File: config.mk
export PLATFORM = ihp-sg13g2
export DESIGN_NAME = mem_port_arbiter_flat
export DESIGN_NICKNAME = d
export VERILOG_FILES = /design/src/rtl/mem_port_arbiter_pkg.sv /design/src/rtl/mem_port_arbiter_if.sv /design/src/rtl/mem_port_arbiter_pick.sv /design/src/rtl/mem_port_arbiter.sv /design/src/flat_wrapper.sv
export SDC_FILE = /design/constraint.sdc
export NUM_CORES = 1
export LEC_CHECK = 0
export BUFFER_PORTS_ARGS = -buffer_cell sg13g2_buf_4
export CORE_MARGIN = 20
export CORE_UTILIZATION = 35
export DETAILED_ROUTE_END_ITERATION = 12
export SLEW_MARGIN = 25
export SYNTH_ARGS = -nofsm -noshare
export SYNTH_HDL_FRONTEND = slang
export SYNTH_SLANG_ARGS = --single-unit
File: constraint.sdc
create_clock -name clock -period 3.3 [get_ports clock]
set_clock_uncertainty 0.05 [all_clocks]
set_input_delay 0.66 -clock clock [delete_from_list [all_inputs] [get_ports clock]]
set_output_delay 0.66 -clock clock [all_outputs]
set_load 0.01 [all_outputs]
File: src/rtl/mem_port_arbiter_pkg.sv
// Shared types and constants for mem_port_arbiter: FSM states, access-size
// encodings, requester ids and the beat-count helper.
package mem_arb_pkg;

    typedef enum logic [1:0] {
        IDLE = 2'd0,
        BEAT = 2'd1,
        ACK  = 2'd2
    } arb_state_e;

    localparam logic [1:0] SIZE_B = 2'd0;
    localparam logic [1:0] SIZE_H = 2'd1;
    localparam logic [1:0] SIZE_W = 2'd2;

    localparam logic REQ_IF = 1'b0;
    localparam logic REQ_D  = 1'b1;

    localparam logic [2:0] FETCH_BEATS = 3'd4;

    // Encoding 3 is not a legal size and is served as a full word.
    function automatic logic [2:0] beats_from_size(input logic [1:0] size);
        logic [2:0] beats;
        case (size)
            SIZE_B:  beats = 3'd1;
            SIZE_H:  beats = 3'd2;
            SIZE_W:  beats = 3'd4;
            default: beats = 3'd4;
        endcase
        return beats;
    endfunction

endpackage

File: src/rtl/mem_port_arbiter_if.sv
// Bundle of the fetch port, data port and byte-memory port of mem_port_arbiter.
// The arbiter takes the slave modport; requesters and memory sit on master.
interface mem_port_arbiter_if #(
    parameter int ADDR_W = 6
);
    logic              if_req;
    logic [31:0]       if_addr;
    logic              if_ack;
    logic [31:0]       if_rdata;

    logic              d_req;
    logic              d_we;
    logic [1:0]        d_size;
    logic [31:0]       d_addr;
    logic [31:0]       d_wdata;
    logic              d_ack;
    logic [31:0]       d_rdata;

    logic [ADDR_W-1:0] mem_addr;
    logic              mem_we;
    logic [7:0]        mem_wdata;
    logic [7:0]        mem_rdata;

    modport slave (
        input  if_req, if_addr,
        output if_ack, if_rdata,
        input  d_req, d_we, d_size, d_addr, d_wdata,
        output d_ack, d_rdata,
        output mem_addr, mem_we, mem_wdata,
        input  mem_rdata
    );

    modport master (
        output if_req, if_addr,
        input  if_ack, if_rdata,
        output d_req, d_we, d_size, d_addr, d_wdata,
        input  d_ack, d_rdata,
        input  mem_addr, mem_we, mem_wdata,
        output mem_rdata
    );
endinterface

File: src/rtl/mem_port_arbiter_pick.sv
// Combinational grant selection between fetch and data requesters.
// MEM_ARB_RR_EN selects round-robin; otherwise data has fixed priority.
module mem_arb_pick
    import mem_arb_pkg::*;
(
    input  logic if_req_i,
    input  logic d_req_i,
`ifdef MEM_ARB_RR_EN
    input  logic last_gnt_i,
`endif
    output logic gnt_valid_o,
    output logic gnt_id_o
);

    // Pick a winner; on contention the policy depends on the build option.
    always_comb begin
        gnt_valid_o = if_req_i | d_req_i;
        gnt_id_o    = REQ_IF;
        if (if_req_i && d_req_i) begin
`ifdef MEM_ARB_RR_EN
            if (last_gnt_i == REQ_D) begin
                gnt_id_o = REQ_IF;
            end else begin
                gnt_id_o = REQ_D;
            end
`else
            gnt_id_o = REQ_D;
`endif
        end else if (d_req_i) begin
            gnt_id_o = REQ_D;
        end else begin
            gnt_id_o = REQ_IF;
        end
    end

endmodule

File: src/rtl/mem_port_arbiter.sv
// Serialises fetch and load/store requests into little-endian byte beats on a
// single-port byte memory. Build option MEM_ARB_RR_EN enables round-robin.
module mem_port_arbiter
    import mem_arb_pkg::*;
#(
    parameter int ADDR_W = 6
) (
    input  logic               clock,
    input  logic               reset_n,
    mem_port_arbiter_if.slave  bus
);

    arb_state_e        state_q, state_d;
    logic              gnt_q, gnt_d;
    logic [ADDR_W-1:0] base_q, base_d;
    logic [2:0]        beats_q, beats_d;
    logic              we_q, we_d;
    logic [31:0]       wdata_q, wdata_d;
    logic [1:0]        cnt_q, cnt_d;
    logic [31:0]       result_q, result_d;
    logic              if_ack_q, if_ack_d;
    logic              d_ack_q, d_ack_d;
    logic [31:0]       if_rdata_q, if_rdata_d;
    logic [31:0]       d_rdata_q, d_rdata_d;

    logic              gnt_valid_s;
    logic              gnt_id_s;
    logic [ADDR_W-1:0] beat_addr_s;
    logic [ADDR_W-1:0] mem_addr_s;
    logic              mem_we_s;
    logic [7:0]        mem_wdata_s;

`ifdef MEM_ARB_RR_EN
    logic last_gnt_q, last_gnt_d;

    // Remember who won the most recent grant for round-robin fairness.
    always_ff @(posedge clock or negedge reset_n) begin
        if (!reset_n) begin
            last_gnt_q <= REQ_IF;
        end else begin
            last_gnt_q <= last_gnt_d;
        end
    end

    // Update the last-grant record on every grant issued from IDLE.
    always_comb begin
        last_gnt_d = last_gnt_q;
        if ((state_q == IDLE) && gnt_valid_s) begin
            last_gnt_d = gnt_id_s;
        end else begin
            last_gnt_d = last_gnt_q;
        end
    end
`endif

    mem_arb_pick u_pick (
        .if_req_i    (bus.if_req),
        .d_req_i     (bus.d_req),
`ifdef MEM_ARB_RR_EN
        .last_gnt_i  (last_gnt_q),
`endif
        .gnt_valid_o (gnt_valid_s),
        .gnt_id_o    (gnt_id_s)
    );

    // Sequencer state and registered outputs.
    always_ff @(posedge clock or negedge reset_n) begin
        if (!reset_n) begin
            state_q    <= IDLE;
            gnt_q      <= REQ_IF;
            base_q     <= {ADDR_W{1'b0}};
            beats_q    <= 3'd0;
            we_q       <= 1'b0;
            wdata_q    <= 32'd0;
            cnt_q      <= 2'd0;
            result_q   <= 32'd0;
            if_ack_q   <= 1'b0;
            d_ack_q    <= 1'b0;
            if_rdata_q <= 32'd0;
            d_rdata_q  <= 32'd0;
        end else begin
            state_q    <= state_d;
            gnt_q      <= gnt_d;
            base_q     <= base_d;
            beats_q    <= beats_d;
            we_q       <= we_d;
            wdata_q    <= wdata_d;
            cnt_q      <= cnt_d;
            result_q   <= result_d;
            if_ack_q   <= if_ack_d;
            d_ack_q    <= d_ack_d;
            if_rdata_q <= if_rdata_d;
            d_rdata_q  <= d_rdata_d;
        end
    end

    // Next-state logic: latch a grant, step through beats, then acknowledge.
    always_comb begin
        state_d    = state_q;
        gnt_d      = gnt_q;
        base_d     = base_q;
        beats_d    = beats_q;
        we_d       = we_q;
        wdata_d    = wdata_q;
        cnt_d      = cnt_q;
        result_d   = result_q;
        if_ack_d   = 1'b0;
        d_ack_d    = 1'b0;
        if_rdata_d = if_rdata_q;
        d_rdata_d  = d_rdata_q;

        case (state_q)
            IDLE: begin
                if (gnt_valid_s) begin
                    state_d  = BEAT;
                    gnt_d    = gnt_id_s;
                    cnt_d    = 2'd0;
                    result_d = 32'd0;
                    if (gnt_id_s == REQ_D) begin
                        base_d  = bus.d_addr[ADDR_W-1:0];
                        beats_d = beats_from_size(bus.d_size);
                        we_d    = bus.d_we;
                        wdata_d = bus.d_wdata;
                    end else begin
                        base_d  = bus.if_addr[ADDR_W-1:0];
                        beats_d = FETCH_BEATS;
                        we_d    = 1'b0;
                        wdata_d = 32'd0;
                    end
                end else begin
                    state_d = IDLE;
                end
            end

            BEAT: begin
                if (!we_q) begin
                    result_d[{cnt_q, 3'b000} +: 8] = bus.mem_rdata;
                end else begin
                    result_d = result_q;
                end
                cnt_d = cnt_q + 2'd1;
                // The final beat's byte is folded in here so the ack cycle
                // already presents the complete word.
                if ({1'b0, cnt_q} == (beats_q - 3'd1)) begin
                    state_d = ACK;
                    cnt_d   = 2'd0;
                    if (gnt_q == REQ_D) begin
                        d_ack_d = 1'b1;
                        if (!we_q) begin
                            d_rdata_d = result_d;
                        end else begin
                            d_rdata_d = d_rdata_q;
                        end
                    end else begin
                        if_ack_d   = 1'b1;
                        if_rdata_d = result_d;
                    end
                end else begin
                    state_d = BEAT;
                end
            end

            ACK: begin
                state_d = IDLE;
            end

            default: begin
                state_d = IDLE;
            end
        endcase
    end

    assign beat_addr_s = base_q + {{(ADDR_W-2){1'b0}}, cnt_q};

    // Memory port decode, driven only from registered state.
    always_comb begin
        mem_addr_s  = {ADDR_W{1'b0}};
        mem_we_s    = 1'b0;
        mem_wdata_s = 8'd0;
        if (state_q == BEAT) begin
            mem_addr_s = beat_addr_s;
            mem_we_s   = we_q;
            if (we_q) begin
                mem_wdata_s = wdata_q[{cnt_q, 3'b000} +: 8];
            end else begin
                mem_wdata_s = 8'd0;
            end
        end else begin
            mem_addr_s  = {ADDR_W{1'b0}};
            mem_we_s    = 1'b0;
            mem_wdata_s = 8'd0;
        end
    end

    assign bus.mem_addr  = mem_addr_s;
    assign bus.mem_we    = mem_we_s;
    assign bus.mem_wdata = mem_wdata_s;
    assign bus.if_ack    = if_ack_q;
    assign bus.if_rdata  = if_rdata_q;
    assign bus.d_ack     = d_ack_q;
    assign bus.d_rdata   = d_rdata_q;

endmodule

File: src/flat_wrapper.sv
// flat-port wrapper written by rule: the top's interface ports become plain ports
module mem_port_arbiter_flat import mem_arb_pkg::*;
#(
    parameter int ADDR_W = 6
)
  (clock, reset_n, bus_if_req, bus_if_addr, bus_if_ack, bus_if_rdata, bus_d_req, bus_d_we, bus_d_size, bus_d_addr, bus_d_wdata, bus_d_ack, bus_d_rdata, bus_mem_addr, bus_mem_we, bus_mem_wdata, bus_mem_rdata);
  mem_port_arbiter_if #(.ADDR_W(ADDR_W)) bus_i ();
  input  logic clock;
  input  logic reset_n;
  input wire logic [$bits(bus_i.if_req)-1:0] bus_if_req;
  input wire logic [$bits(bus_i.if_addr)-1:0] bus_if_addr;
  output wire logic [$bits(bus_i.if_ack)-1:0] bus_if_ack;
  output wire logic [$bits(bus_i.if_rdata)-1:0] bus_if_rdata;
  input wire logic [$bits(bus_i.d_req)-1:0] bus_d_req;
  input wire logic [$bits(bus_i.d_we)-1:0] bus_d_we;
  input wire logic [$bits(bus_i.d_size)-1:0] bus_d_size;
  input wire logic [$bits(bus_i.d_addr)-1:0] bus_d_addr;
  input wire logic [$bits(bus_i.d_wdata)-1:0] bus_d_wdata;
  output wire logic [$bits(bus_i.d_ack)-1:0] bus_d_ack;
  output wire logic [$bits(bus_i.d_rdata)-1:0] bus_d_rdata;
  output wire logic [$bits(bus_i.mem_addr)-1:0] bus_mem_addr;
  output wire logic [$bits(bus_i.mem_we)-1:0] bus_mem_we;
  output wire logic [$bits(bus_i.mem_wdata)-1:0] bus_mem_wdata;
  input wire logic [$bits(bus_i.mem_rdata)-1:0] bus_mem_rdata;
  assign bus_i.if_req = bus_if_req;
  assign bus_i.if_addr = bus_if_addr;
  assign bus_if_ack = bus_i.if_ack;
  assign bus_if_rdata = bus_i.if_rdata;
  assign bus_i.d_req = bus_d_req;
  assign bus_i.d_we = bus_d_we;
  assign bus_i.d_size = bus_d_size;
  assign bus_i.d_addr = bus_d_addr;
  assign bus_i.d_wdata = bus_d_wdata;
  assign bus_d_ack = bus_i.d_ack;
  assign bus_d_rdata = bus_i.d_rdata;
  assign bus_mem_addr = bus_i.mem_addr;
  assign bus_mem_we = bus_i.mem_we;
  assign bus_mem_wdata = bus_i.mem_wdata;
  assign bus_i.mem_rdata = bus_mem_rdata;
  mem_port_arbiter #(.ADDR_W(ADDR_W)) u_core (.clock(clock), .reset_n(reset_n), .bus(bus_i));
endmodule
==> reports/results.tsv, run 1 <==
metric	value	unit
first-pass GRT wire length	39200	um
Final Max Slew Viols	0	
synthesized cell area	12300	um^2
Final Hold Vio Count	0	
Post-DP HPWL	19600	um
power density cells	512	nW/um^2
row count	48	
gr usage total	6.73	%
Initial Util	36.2	%
Placer Congestion	0.558	
Mapped Avg Cell Area	21.7	um^2
Relative slew margins	70.6	%
First-pass DRT Iterations	4	
DR WL/cell	32.5	um
Worst EP required	2.59	ns
Antenna diodes	0	
unrepaired setup endpoints after global routing	no	
final setup fails	0	
Buffers on Ports	139	
Crit Path Max Fanout	8	
setup ws final	0.963	ns
gr ovfl total	0	
Static Leak	1270	nW
fmax	428	MHz
nets	890	
Worst VDD drop	7.98	mV
Post-CTS Hold Buffers	0	
worst hold path type	flop to flop	
# DRC	0	
Die Area	51600	um^2
fin crit period	2.34	ns
TritonCTS buffer count	49	
failing checks	fanout limit	
Setup Buffers After CTS	0	
worst skew pair latency	0.38	ns
Post-Syn Nets	676	
Final Cell Area	15700	um^2
max-fanout violation count	1	
vias in the first global route	5358	
num tapcells	0	
CTS Sinks	145	
critical path type	flop to primary output	
PostCTS Resize Cnt	0	
setup tns final	0	ns
ys flop type	dfrbpq_1	
clk slew on worst S/H paths	0.03	ns
Tightest Pin Transition	0.737	ns
Syn Inst Count	565	
Setup crit start kind	flop	
Yosys cell types	31	
max-cap viol count	0	
Worst Setup End Kind	primary output	
Area Overhead vs Synth	28.1	%
htree depth	5	
pre-CTS WS	1.37	ns
Max clock buf depth	3	
pin count of the biggest net entering global routing	17	
Clk Tree Root Cell	buf_8	
TritonCTS clock tree	done	
Seq/Total Area, Yosys	58.0	%
antenna violations before repair	0	
multi-input logic area	4210	um^2
Routed WL	25700	um
chip width	227	um
Cells after DPL	728	
post-route insts no fill	792	
filler instances	1906	
Design Power	8.03	mW
fin crit share	70.8	%
synthesized flop and latch total	145	
IO Count	192	
Arr. time, crit path	1.63	ns
DRT iter0 DRCs	161	
area of the core	33900	um^2
DRT antenna net count	0	
storage element area	7100	um^2
total number of vias	4790	
yosys warns	1	
status	finished with violations	
Vias per Instance	6.05	
placed cell areas	14100	um^2
Die Ht	227	um
share of cells above drive strength 1	25.1	%
[critical path: stages (launching register included)]
cell and delay, ns:
dfrbpq_1 0.26, buf_1 0.17, buf_1 0.28, mux4_1 0.30, nor2_1 0.11, buf_4 0.13
[kinds of logic after synthesis]
logic type | count (synthesis) | share of synthesized area (%)
compound gates | 92 | 7.69
xor+xnor | 3 | 0.355
buf+inv | 95 | 7.63
flops | 145 | 58.0
mux | 109 | 17.5
simple gates | 121 | 8.87
[final timing paths]
path	from	slack [ns]	cells past startpoint	to
worst max-delay path	u_core.cnt_q[0]$_DFFE_PN0P_	0.96	5	bus_mem_wdata[4]
worst min-delay path	u_core.wdata_q[10]$_DFFE_PN0P_	0.25	2	u_core.wdata_q[10]$_DFFE_PN0P_
worst max register to register	u_core.cnt_q[1]$_DFFE_PN0P_	1.49	6	u_core.bus.d_rdata[20]$_DFFE_PN0P_
worst min register to register	u_core.wdata_q[10]$_DFFE_PN0P_	0.25	2	u_core.wdata_q[10]$_DFFE_PN0P_
max in group asynchronous	reset_n	1.83	5	u_core.bus.if_rdata[19]$_DFFE_PN0P_
min in group asynchronous	reset_n	0.47	1	u_core.base_q[5]$_DFFE_PN0P_
[layout make-up]
cell class              instances  area share [%]
inverters                      54            1.87
repair buffers                204            15.9
clock buffers                  49            9.59
flip-flops and latches        145            45.3
multi-input cells             325            26.9
clock inverters                15           0.520
[Yosys cell counts, types with 13 or more instances]
cell type	n	area [um^2]
mux2_1	99	1800
nor2_1	22	160
dfrbpq_1	145	7100
buf_2	15	136
a22oi_1	19	206
a21o_1	19	241
inv_1	54	294
o21ai_1	45	408
buf_1	13	94.3
nand2_1	15	109
and2_1	23	209
nand3_1	34	308
[metal layers]
layer | track usage (%) | wire (um) | share of wire [%] | up-vias
Metal5 | 0 | 0 | 0 | -
Metal1 | - | - | - | 2510
Metal4 | 0 | 177 | 0.69 | 0
Metal2 | 16.2 | 13400 | 52 | 2251
Metal3 | 11.2 | 12200 | 47 | 29
[power breakdown]
| group | internal, mW | switching (mW) |
|---|---|---|
| registers | 3.45 | 0.275 |
| logic | 1.22 | 1.01 |
| clock network | 1.45 | 0.638 |
| total | 6.11 | 1.92 |
[layout by cell type (no fill, tap or decap), types with 22 or more instances in the layout]
cell type and n:
dfrbpq_1 145, buf_4 139, mux2_1 99, inv_1 69, buf_1 63, o21ai_1 45, nand3_1 34, buf_8 33
and2_1 23, nor2_1 22
[sequential cells by signal, indices dropped and copies added (netlist names)]
register	flops
u_core.bus.if_ack	1
u_core.bus.d_ack	1
u_core.wdata_q	32
u_core.bus.d_rdata	32
u_core.gnt_q	1
u_core.base_q	6
u_core.bus.if_rdata	32
u_core.cnt_q	2
u_core.we_q	1
u_core.beats_q	3
u_core.result_q	32
u_core.state_q	2
[metrics by stage]
step,util [%],hold WS [ns]
after floorplan,-,0.223
after global placement,41.6,0.238
after detailed placement,41.6,0.245
after CTS,46.3,0.253
after global routing,46.3,0.234
final,46.3,0.255
Power figures use the tool's default switching activity.
==> run 2, diff against run 1 <==
==> constraint.sdc (replaced) <==
create_clock -name clock -period 2.3 [get_ports clock]
set_clock_uncertainty 0.05 [all_clocks]
set_input_delay 0.46 -clock clock [delete_from_list [all_inputs] [get_ports clock]]
set_output_delay 0.46 -clock clock [all_outputs]
set_load 0.01 [all_outputs]
==> reports/results.tsv, run 2 (same netlist as run 1, synthesis figures left out) <==
metric	value	unit	change
Setup Buffers After CTS	0		unchanged
Routed WL	25400	um	-1.2%
Final Hold Vio Count	0		unchanged
Metal3 wire len	12100	um	-0.60%
Die Ht	227	um	unchanged
num tapcells	0		unchanged
status	finished with violations		
Buffers on Ports	139		unchanged
max-cap viol count	0		unchanged
reg2reg end	u_core.bus.d_rdata[2]$_DFFE_PN0P_		
first-pass GRT wire length	38600	um	-1.6%
Worst Setup End Kind	primary output		
capture point of the worst path	bus_mem_wdata[4]		
TritonCTS clock tree	done		
crit path from	u_core.cnt_q[1]$_DFFE_PN0P_		
Worst Path Buf+Inv	3		unchanged
area of the core	33900	um^2	unchanged
DRT antenna net count	0		unchanged
CP peak stage delay	0.28	ns	-0.02 ns
pre-CTS WS	0.639	ns	-0.728 ns
Relative slew margins	79.4	%	+8.7 points
most used cell, CP	buf_1		
CTS Sinks	145		unchanged
power density cells	731	nW/um^2	+43%
commonest non-fill, non-tap cells in the layout	145 x dfrbpq_1, 140 x buf_4, 99 x mux2_1, 69 x inv_1, 62 x buf_1		
Initial Util	36.2	%	unchanged
htree depth	5		unchanged
Worst Reg-to-Reg Cells	7		+1
Worst R2R Setup Slack	0.76	ns	-0.73 ns
gr usage total	6.61	%	-0.12 points
Placer Congestion	0.557		about the same
Cell Chain, Critical Path	buf_1 > buf_1 > mux4_1 > nor2_1 > buf_4		
Max clock buf depth	3		unchanged
Crit path max-delay family	buffers and inverters		
clock power share	25.9	%	about the same
critical path type	flop to primary output		
antenna violations before repair	0		unchanged
Metal2 Wirelength	13000	um	-3.2%
Static Leak	1270	nW	-0.29%
Die Area	51600	um^2	unchanged
setup tns final	0	ns	unchanged
fmax	502	MHz	
Vias per Instance	6.03		-0.30%
fin crit share	86.5	%	
WL Metal4	361	um	+100%
PostCTS Resize Cnt	0		unchanged
Post-DP HPWL	19600	um	+0.10%
fin crit period	1.99	ns	
Pint	8.78	mW	+44%
switching power	2.73	mW	+42%
number of stages on the worst setup path	5		unchanged
pin count of the biggest net entering global routing	17		unchanged
Crit Path Max Fanout	8		unchanged
max-fanout violation count	1		unchanged
IO Count	192		unchanged
failing checks	fanout limit		
setup ws final	0.310	ns	-0.653 ns
DR WL/cell	31.9	um	-1.8%
final core area utilization	46.5	%	+0.16 points
Arr. time, crit path	1.48	ns	-0.15 ns
Tightest Pin Transition	0.517	ns	-0.219 ns
Design Power	11.5	mW	+43%
First-pass DRT Iterations	4		unchanged
leading cell type in the layout, fill and taps excluded	dfrbpq_1		
Area Overhead vs Synth	28.5	%	
R2R Path Start	u_core.cnt_q[0]$_DFFE_PN0P_		
Worst VDD drop	12.2	mV	+53%
DRT iter0 DRCs	218		+35%
Setup crit start kind	flop		
worst hold path type	primary input to flop		
share of cells above drive strength 1	25.7	%	+0.60 points
Combinational Power Share	27.8	%	about the same
worst skew pair latency	0.37	ns	about the same
Final Max Slew Viols	0		unchanged
Slowest cell on crit path	buf_1		
vias in the first global route	5377		+0.35%
Flop pwr share	46.3	%	about the same
clk slew on worst S/H paths	0.02	ns	about the same
final setup fails	0		unchanged
# DRC	0		unchanged
Clk Tree Root Cell	buf_8		
nets	895		+0.56%
Antenna diodes	0		unchanged
total number of vias	4806		+0.33%
Worst EP required	1.79	ns	-0.80 ns
TritonCTS buffer count	49		unchanged
unrepaired setup endpoints after global routing	no		
HP Start	bus_d_wdata[14]		
gr ovfl total	0		unchanged
row count	48		unchanged
chip width	227	um	unchanged
Switching Fraction	23.7	%	-0.16 points
Post-CTS Hold Buffers	0		unchanged
## run 2: cell count changes in the layout (fill, tap and decap cells not counted)
cell and change:
buf_4 +1, buf_1 -1, buf_2 +5
## run 2: worst register-to-register path, stage by stage (launching register included)
cell and delay, ns:
dfrbpq_1 0.22, buf_1 0.17, nor2_1 0.08, nor2b_1 0.08, a22oi_1 0.10, buf_2 0.17, buf_1 0.29, mux2_1 0.25
## run 2: worst min path at each step
stage / cells after the start / end
after floorplan: 2 / u_core.base_q[5]$_DFFE_PN0P_
after detailed placement: 2 / u_core.base_q[5]$_DFFE_PN0P_
final: 3 / u_core.wdata_q[14]$_DFFE_PN0P_
after global routing: 3 / u_core.wdata_q[10]$_DFFE_PN0P_
after CTS: 3 / u_core.wdata_q[14]$_DFFE_PN0P_
after global placement: 2 / u_core.base_q[5]$_DFFE_PN0P_
## run 2: layer usage
| metal | up-vias | share of wire, % | GRT usage, % |
|---|---|---|---|
| Metal5 | - | 0 | 0 |
| Metal4 | 0 | 1.4 | 0 |
| Metal3 | 54 | 48 | 11.2 |
| Metal2 | 2239 | 51 | 15.7 |
| Metal1 | 2513 | - | - |
## run 2: power groups by stage
stage | sequential (mW) | combinational [mW] | clock (mW)
2_1_floorplan | 5.31 | 1.95 | 0
3_3_place_gp | 5.33 | 3.16 | 0
3_5_place_dp | 5.37 | 3.24 | 0
4_1_cts | 5.34 | 3.26 | 3.02
5_1_grt | 5.42 | 3.50 | 3.14
6_report | 5.33 | 3.20 | 2.98
## run 2: cell type report
cell class | instances | area (um^2)
clock inverter | 15 | 81.6
clock buffer | 49 | 1500
fill | 1920 | 18100
sequential | 145 | 7100
inverter | 54 | 294
timing repair buffer | 209 | 2550
multi-input combinational | 325 | 4210
## run 2: stage by stage
stage          hold slack [ns]  cells  cell area [um^2]
5_1_grt                  0.214    797             15700
4_1_cts                  0.198    797             15700
2_1_floorplan            0.223    565             12300
3_5_place_dp             0.242    733             14200
6_report                 0.218    797             15700
3_3_place_gp             0.240    733             14200
